## config.mk

```make
export PLATFORM = ihp-sg13g2
export DESIGN_NAME = udc
export DESIGN_NICKNAME = d
export VERILOG_FILES = /design/src/rtl/udc.sv
export SDC_FILE = /design/constraint.sdc
export NUM_CORES = 1
export LEC_CHECK = 0
export BUFFER_PORTS_ARGS = -buffer_cell sg13g2_buf_2
export CAP_MARGIN = 0
export CORE_AREA = 18 18 81 84
export CTS_BUF_LIST = sg13g2_buf_2 sg13g2_buf_4 sg13g2_buf_8
export DETAILED_ROUTE_END_ITERATION = 8
export DIE_AREA = 0 0 99 102
export GPL_ROUTABILITY_DRIVEN = 1
export PLACE_DENSITY = 0.42
export SYNTH_ARGS = -nofsm -noshare
export SYNTH_HDL_FRONTEND = slang
export SYNTH_SLANG_ARGS = --single-unit
```

## constraint.sdc

```tcl
create_clock -name clk -period 1.66 [get_ports clk]
set_clock_uncertainty 0.1 [all_clocks]
set_input_delay 0.332 -clock clk [delete_from_list [all_inputs] [get_ports clk]]
set_output_delay 0.332 -clock clk [all_outputs]
set_load 0.02 [all_outputs]
```

## src/rtl/udc.sv

```systemverilog
// udc: registered main-control decoder mapping a 3-bit opcode to datapath control signals.
module udc (
  input  logic       clk,
  input  logic       rst,
  input  logic [2:0] opcode,
  output logic [1:0] alu_op,
  output logic       reg_dst,
  output logic       mem_to_reg,
  output logic       jump,
  output logic       branch,
  output logic       mem_read,
  output logic       mem_write,
  output logic       alu_src,
  output logic       reg_write,
  output logic       illegal
);
  // word order: alu_op, reg_dst, mem_to_reg, jump, branch, mem_read, mem_write, alu_src, reg_write, illegal
  logic [10:0] dec, ctl;
  always_comb begin
    dec = 11'b00_000000001;
    case (opcode)
      3'b000:  dec = 11'b10_100000010;
      3'b001:  dec = 11'b00_010010110;
      3'b010:  dec = 11'b00_000001100;
      3'b011:  dec = 11'b01_000100000;
      3'b100:  dec = 11'b00_001000000;
      3'b101:  dec = 11'b11_000000110;
      default: dec = 11'b00_000000001;
    endcase
  end
  always_ff @(posedge clk)
    ctl <= rst ? 11'd0 : dec;
  assign {alu_op, reg_dst, mem_to_reg, jump, branch, mem_read, mem_write, alu_src, reg_write, illegal} = ctl;
endmodule

```

# Word-level counts from Yosys, hierarchy flattened
# Index checks and enable logic that the tools add are counted.
# word_totals
reg_bits	11
out_inout_bits	11
wordCells	8
# classes
eq_ne	5
muxes	1
reduce_logical	1
# op_table
op	n
case mux 11 bit (6 select lines)	1
equality test 3 x 2 -> 1 bit, second input constant	2
equality test 3 bit, second input constant	2
equality test 3 x 1 -> 1 bit, second input constant	1
logical NOT 3 bit	1

# Logic depth before layout (Yosys ltp)
# Gate-level depths: netlist (run 1).
# logic_depth
depth_word	2
depth_mapped	3

# Worst setup path before layout (run 1)
# No wires, ideal clock.
# synth_path
path_kind	input to register
from	input port opcode[2]
to	register ctl[2]
setup_ns	0.115
arrival_ns	0.579
required_ns	1.445
setup_slack_ns	0.866
path_stages	3
n_path_buf	0
cell_sequence	nand2b_2 nor3_2 or2_1
# synth_between
elab_chain_len	2
elab_cells_between_ends	7
classes_between	eq/ne (5); mux (1); reduce/logical (1)
# synth_lines
element	line	source
from (decl)	5	input logic [2:0] opcode,
equality test 3 bit, or another cell as far along	21	case (opcode)
case mux 11 bit (6 select lines) *	21	
to (signal assigned)	32	ctl <= rst ? 11'd0 : dec;
to (decl)	18	logic [10:0] dec, ctl;
# Mark *: on every way between the ends. The rest lies on a longest branch, timed or not.
# A chain may end at the register's enable or synchronous reset.

==> reports/qor.txt, run 1 <==
status = completed
global-route wire length before repair = 1.76 mm
clock sink count = 10
TNS Setup = 0 ps
FF/Latch Area = 490 µm²
Top FF cell, synth = dfrbpq_1
Synth top area share = 72.2%
initial core utilization = 16.9%
pins over their slew limit = 0
family with the most delay on the worst path = flip-flops
core area = 0.00401 mm²
CP peak stage delay = 190 ps
crit path buf inv count = 1
WP data required = 1230 ps
Top Registers = ctl: 10 flops
Synth Instances = 30
critical path arrival = 440 ps
Area contributors post-synth = dfrbpq_1 (72%), nand2b_1 (4.0%), nor3_1 (4.0%)
post-synthesis register bit count = 10
final setup margin = 787 ps
dpl hpwl = 912 µm
clk root buf = buf_2
pins over their fanout limit = 0
nets = 63
PD cells = 496 mW/mm²
hold buffers post-CTS = 0
Metal2 Wirelength = 578 µm
area delta synth->final = 32.6%
DRC viols = 0
fraction of layout cells with a size suffix above 1 = 37.5%
Ant. Diodes = 0
Ports = 16
vias in the first global route = 278
crit path max fanout = 2
GPL Wtd Cong = 0.479
number of setup violations in the final report = 0
# rows = 17
wire length on Metal4 = 0 µm
number of fill cells = 287
initial antenna violation count = 0
CTS resizes = 0
synth warn = 1
unrepaired setup endpoints after global routing = no
Critical Path End Type = output pin
Overflow after GRT = 0
1st-pass router iterations = 2
area of the multi-input gates = 169 µm²
Cell Chain, Critical Path = buf_2
final worst-path cycle share = 52.6%
die span in y = 102 µm
Detailed Route Iter0 Violations = 4
WS Path Type = flip-flop to output pin
LEAKAGE = 197 nW
most common cell in the netlist = dfrbpq_1
CTS tree = done
Synth Area per Inst = 22.6 µm²
Cell Area, Synth = 679 µm²
largest net degree at the start of global routing = 8
Routed Wire Length = 1.11 mm
Slew @ Worst Pin = 116 ps
post-DR wirelength/cell = 19.9 µm
Tap Count = 0
Biggest register = ctl
Critical Path End = mem_read
Setup Buffers After CTS = 0
fmax = 1140 MHz
Port Buf Inserts = 15
Largest register FFs = 10
most area-hungry cell type in the Yosys netlist = dfrbpq_1
H-tree Lvls = 1
CP Launch Type = flip-flop
hold crit path type = primary input to flip-flop
Via-to-Cell Ratio = 4.45
max-cap viol count = 0
Clock Path Buffers = 2
Inserted Clock Buffers = 3
Worst Setup SP = ctl[7]
clock slew at reported path FFs = 50 ps
Seq/Total Area, Yosys = 72.2%
Metal3 wire length = 536 µm
Antenna Nets Post-Route = 0
Worst IR Drop VDD = 1.56 mV
Post-synth top cells = dfrbpq_1 (10), nand2b_1 (3), nor3_1 (3), nor2_1 (2), or2_1 (2)
vias post-DR = 249
final critical-path required period = 873 ps
gr usage total = 1.71%
Die W = 99 µm
critical path's slowest cell = dfrbpq_1
post-synth cell types = 15
Worst slew margin = 95.4%
die footprint = 0.0101 mm²
Final Hold Viols = 0
Post-Place Setup Slack = 715 ps
stages on the worst setup path = 1
## stage by stage
step | total power, mW | utilization (%) | hold WS, ps | instance area [µm²] | cells
floorplan | 0.356 | - | 288 | 744 | 39
global placement | 0.372 | 21.8 | 414 | 873 | 53
detailed placement | 0.372 | 21.8 | 415 | 873 | 53
CTS | 0.452 | 22.4 | 245 | 900 | 56
global route | 0.463 | 22.4 | 243 | 900 | 56
finish | 0.446 | 22.4 | 251 | 900 | 56
## logic make-up after synthesis
logic type      synth area share [%]
compound gates                  3.48
other cells                     1.07
simple gates                    21.4
buf+inv                         1.87
flops                           72.2
## cells in the final DEF, fill, tap and decap left out, drive strengths merged
cell and n:
dfrbpq 10, and2 1, nand2b 4, or2 2, inv 1, nand2 1
buf 18, a21oi 2, nor2 2, nor3 4, tiehi 10, nor4 1
## area by class of cell
type	instances	share of cell area (%)
Sequential cell	10	54.4
Multi-Input combinational cell	17	18.7
Timing Repair Buffer	15	15.1
Tie cell	10	8.06
Clock buffer	3	3.02
Inverter	1	0.605
## how the worst min path moves through the flow
| stage | depth (start not counted) | endpoint | slack (ps) | startpoint |
|---|---|---|---|---|
| 5_1_grt | 2 | ctl[6] | 240 | opcode[0] |
| 2_1_floorplan | 1 | ctl[0] | 290 | rst |
| 6_report | 2 | ctl[7] | 250 | opcode[1] |
| 4_1_cts | 2 | ctl[0] | 240 | rst |
| 3_3_place_gp | 2 | ctl[3] | 410 | opcode[0] |
| 3_5_place_dp | 2 | ctl[0] | 420 | rst |
## power by group
group | internal [mW] | switching (mW)
clock | 0.0358 | 0.0435
combinational | 0.0120 | 0.0190
sequential | 0.334 | 0.00118
## metal layers
metal / up-vias / part of all wire [%] / GRT usage, %
Metal1: 147 / - / -
Metal2: 102 / 52 / 4.33
Metal3: 0 / 48 / 2.68
Metal4: 0 / 0 / 0
Metal5: - / 0 / 0
Power figures use the tool's default switching activity.
==> run 2: changes to the inputs <==
- PLACE_DENSITY: 0.42 -> 0.44
- clock period: 1.66 -> 0.8 ns (I/O delays scaled with it)
==> run 2 against run 1 <==
  * Global-route usage is the same
  * Count of clock-buffer cells in the layout is the same
  * Clock power grew 110%
  * Combinational power grew 110%
  * Largest cell class unchanged
  * Largest power group unchanged
  * Highest routed layer unchanged
==> reports/qor.txt, run 2 (synthesis gave the netlist of run 1 again) <==
Top Registers = ctl: 10 flops
WP data required = 540 ps
Routed Wire Length = 1.07 mm
family with the most delay on the worst path = flip-flops
WS Path Type = flip-flop to output pin
unrepaired setup endpoints after global routing = no
Post-Place Setup Slack = 58.1 ps
Metal2 Use GR = 4.56%
initial core utilization = 16.9%
final setup margin = 96.6 ps
1st-pass router iterations = 4
CP peak stage delay = 190 ps
stages on the worst setup path = 1
global-route wire length before repair = 1.60 mm
pins over their fanout limit = 0
most common cell after layout, fill and taps aside = buf_2
CTS resizes = 0
Port Buf Inserts = 15
vias in the first global route = 251
fraction of layout cells with a size suffix above 1 = 38.6%
Critical Path End Type = output pin
Tap Count = 0
pins over their slew limit = 0
Largest register FFs = 10
crit path max fanout = 2
hold crit path type = primary input to flip-flop
# rows = 17
post-DR wirelength/cell = 18.8 µm
clk root buf = buf_2
crit path buf inv count = 1
Antenna Nets Post-Route = 0
Slew @ Worst Pin = 116 ps
Cell Chain, Critical Path = buf_2
core area = 0.00401 mm²
TNS Setup = 0 ps
area delta synth->final = 34.0%
critical path's slowest cell = dfrbpq_1
hold buffers post-CTS = 0
max-cap viol count = 0
FF/Latch Area = 490 µm²
Ports = 16
Worst slew margin = 95.4%
gr usage total = 1.71%
initial antenna violation count = 0
Ant. Diodes = 0
area of the multi-input gates = 169 µm²
LEAKAGE = 196 nW
CTS tree = done
die span in y = 102 µm
number of fill cells = 288
die footprint = 0.0101 mm²
final worst-path cycle share = 87.9%
Detailed Route Iter0 Violations = 10
Biggest register = ctl
busiest grt layer = Metal2
clock slew at reported path FFs = 50 ps
hold path depth = 2
Worst IR Drop VDD = 2.22 mV
status = completed
clock sink count = 10
Die W = 99 µm
vias post-DR = 246
Overflow after GRT = 0
final critical-path required period = 703 ps
Metal4 Use GR = 0%
Endpoint, Worst Hold = ctl[6]
nets = 64
DRC viols = 0
H-tree Lvls = 1
largest net degree at the start of global routing = 8
hold_sp = opcode[0]
commonest non-fill, non-tap cells in the layout = buf_2 (19), dfrbpq_1 (10), tiehi (10)
Clock Path Buffers = 2
fmax = 1420 MHz
Setup Buffers After CTS = 0
critical path arrival = 440 ps
GPL Wtd Cong = 0.495
GR Layer Usage Metal3 = 2.49%
PD cells = 1020 mW/mm²
Via-to-Cell Ratio = 4.32
dpl hpwl = 919 µm
Inserted Clock Buffers = 3
Final Hold Viols = 0
number of setup violations in the final report = 0
CP Launch Type = flip-flop
## run 2: cell count changes in the layout (fill, tap and decap cells not counted), sizes merged
cell  change
buf       +1
## run 2: area by class of cell
| type | instances | share of cell area, % |
|---|---|---|
| flip-flops and latches | 10 | 53.9 |
| repair buffers | 16 | 16.0 |
| clock buffers | 3 | 2.99 |
| tie cells | 10 | 7.98 |
| inverters | 1 | 0.599 |
| multi-input cells | 17 | 18.6 |
## run 2: through the flow
| stage | cell area, µm² | hold WS, ps | util, % | cells | power, mW |
|---|---|---|---|---|---|
| finish | 909 | 70.3 | 22.7 | 57 | 0.924 |
| global route | 909 | 60.1 | 22.7 | 57 | 0.960 |
| CTS | 909 | 61.5 | 22.7 | 57 | 0.935 |
| detailed placement | 882 | 234 | 22.0 | 54 | 0.773 |
| global placement | 882 | 239 | 22.0 | 54 | 0.773 |
| floorplan | 744 | 116 | - | 39 | 0.739 |
## run 2: power breakdown
part	switching, mW	total (mW)	internal (mW)
Combinational	0.0390	0.0652	0.0262
Sequential	0.00244	0.696	0.694
Clock	0.0883	0.163	0.0742
Total	0.130	0.924	0.794
## run 2: how the worst max path moves through the flow
stage | start | to | slack [ps]
after CTS | ctl[7] | mem_to_reg | 80
after global routing | ctl[7] | mem_read | 50
after floorplan | opcode[2] | ctl[2] | 180
final | ctl[7] | mem_to_reg | 100
after detailed placement | opcode[2] | ctl[2] | 60
after global placement | opcode[2] | ctl[2] | 60
## run 2: layer usage
layer   vias to the layer above  wire (µm)
Metal5                        -          0
Metal4                        0          0
Metal3                        0        493
Metal2                       97        578
Metal1                      149          -
==> run 3: changes to the inputs <==
- CORE_AREA: 18 18 81 84 -> 24 24 87 90
- CTS_CLUSTER_SIZE: not set -> 7
- DIE_AREA: 0 0 99 102 -> 0 0 111 114
==> run 3 against run 2 <==
  * Clock power about the same
  * Sequential share of layout area is 0.11 points higher
  * Non-clock buffer count stayed put
  * Sequential power hardly changed
  * Cell count stayed put
==> reports/qor.txt, run 3 (synthesis gave the netlist of run 1 again) <==
Final Hold Slack = 72.7 ps
most common cell after layout, fill and taps aside = buf_2
critical path's slowest cell = dfrbpq_1
max-cap viol count = 0
Setup Buffers After CTS = 0
Ports = 16
placement-stage cell area = 880 µm²
GR Layer Usage Metal3 = 2.19%
# rows = 16
Clock Path Buffers = 2
Metal3 wire length = 540 µm
utilization after layout = 23.9%
H-tree Lvls = 1
die span in y = 114 µm
PD cells = 1020 mW/mm²
number of fill cells = 280
dpl hpwl = 1.06 mm
unrepaired setup endpoints after global routing = no
post-DR wirelength/cell = 21.8 µm
Cell Chain, Critical Path = buf_2
Largest register FFs = 10
hold buffers post-CTS = 0
fraction of layout cells with a size suffix above 1 = 36.8%
Inserted Clock Buffers = 3
Slew @ Worst Pin = 114 ps
Ant. Diodes = 0
clock sink count = 10
GPL Wtd Cong = 0.500
Tot Pwr = 928 µW
Antenna Nets Post-Route = 0
WS Path Type = flip-flop to output pin
global-route wire length before repair = 1.91 mm
crit path max fanout = 2
hold crit path type = primary input to flip-flop
DRC viols = 0
final critical-path required period = 706 ps
post-route insts no fill = 57
critical path arrival = 450 ps
family with the most delay on the worst path = flip-flops
Overflow after GRT = 0
busiest grt layer = Metal2
Final Hold Viols = 0
Metal4 Use GR = 0%
area of the multi-input gates = 169 µm²
final worst-path cycle share = 88.2%
stages on the worst setup path = 1
Port Buf Inserts = 15
Worst slew margin = 95.4%
FF/Latch Area = 490 µm²
nets = 64
pins over their fanout limit = 0
Metal2 Wirelength = 693 µm
fmax = 1420 MHz
number of setup violations in the final report = 0
TNS Setup = 0 ps
largest net degree at the start of global routing = 8
pins over their slew limit = 0
Critical Path End Type = output pin
core area = 0.00380 mm²
WP data required = 540 ps
LEAKAGE = 182 nW
crit path buf inv count = 1
Via-to-Cell Ratio = 4.39
status = completed
vias in the first global route = 271
gr usage total = 1.59%
clock slew at reported path FFs = 50 ps
Biggest register = ctl
Routed Wire Length = 1.24 mm
vias post-DR = 250
placed insts = 54
final setup margin = 94.4 ps
Metal2 Use GR = 4.47%
CTS resizes = 0
wire length on Metal4 = 6 µm
initial antenna violation count = 0
Detailed Route Iter0 Violations = 13
commonest non-fill, non-tap cells in the layout = buf_2 (18), dfrbpq_1 (10), tiehi (10)
Tap Count = 0
Top Registers = ctl: 10 flops
Die W = 111 µm
area delta synth->final = 33.7%
1st-pass router iterations = 2
clk root buf = buf_2
CTS tree = done
die footprint = 0.0127 mm²
Post-Place Setup Slack = 47.6 ps
CP peak stage delay = 190 ps
Worst IR Drop VDD = 4.73 mV
initial core utilization = 17.8%
hold path depth = 2
Final Instance Area = 907 µm²
CP Launch Type = flip-flop
==> run 3: cell types whose count changed in the layout (fill, tap and decap cells not counted) <==
cell / previous run / this run
buf_2: 19 / 18
buf_1: 0 / 1
==> run 3: final cells by class <==
class	instances	area share [%]
clock buffers	3	3.00
flip-flops and latches	10	54.0
inverters	1	0.600
repair buffers	16	15.8
tie cells	10	8.00
multi-input cells	17	18.6
==> run 3: final timing paths <==
path                       from  slack (ps)        to
worst min-delay path  opcode[2]          70    ctl[1]
worst max-delay path     ctl[7]          90  mem_read
==> run 3: power breakdown <==
part	internal, mW	switching (mW)
clock	0.0743	0.0914
combinational	0.0257	0.0399
sequential	0.694	0.00234
total	0.794	0.134
==> run 3: routing by layer <==
metal | up-vias | part of all wire, %
Metal1 | 149 | -
Metal2 | 97 | 56
Metal3 | 4 | 44
Metal4 | 0 | 0.48
Metal5 | - | 0
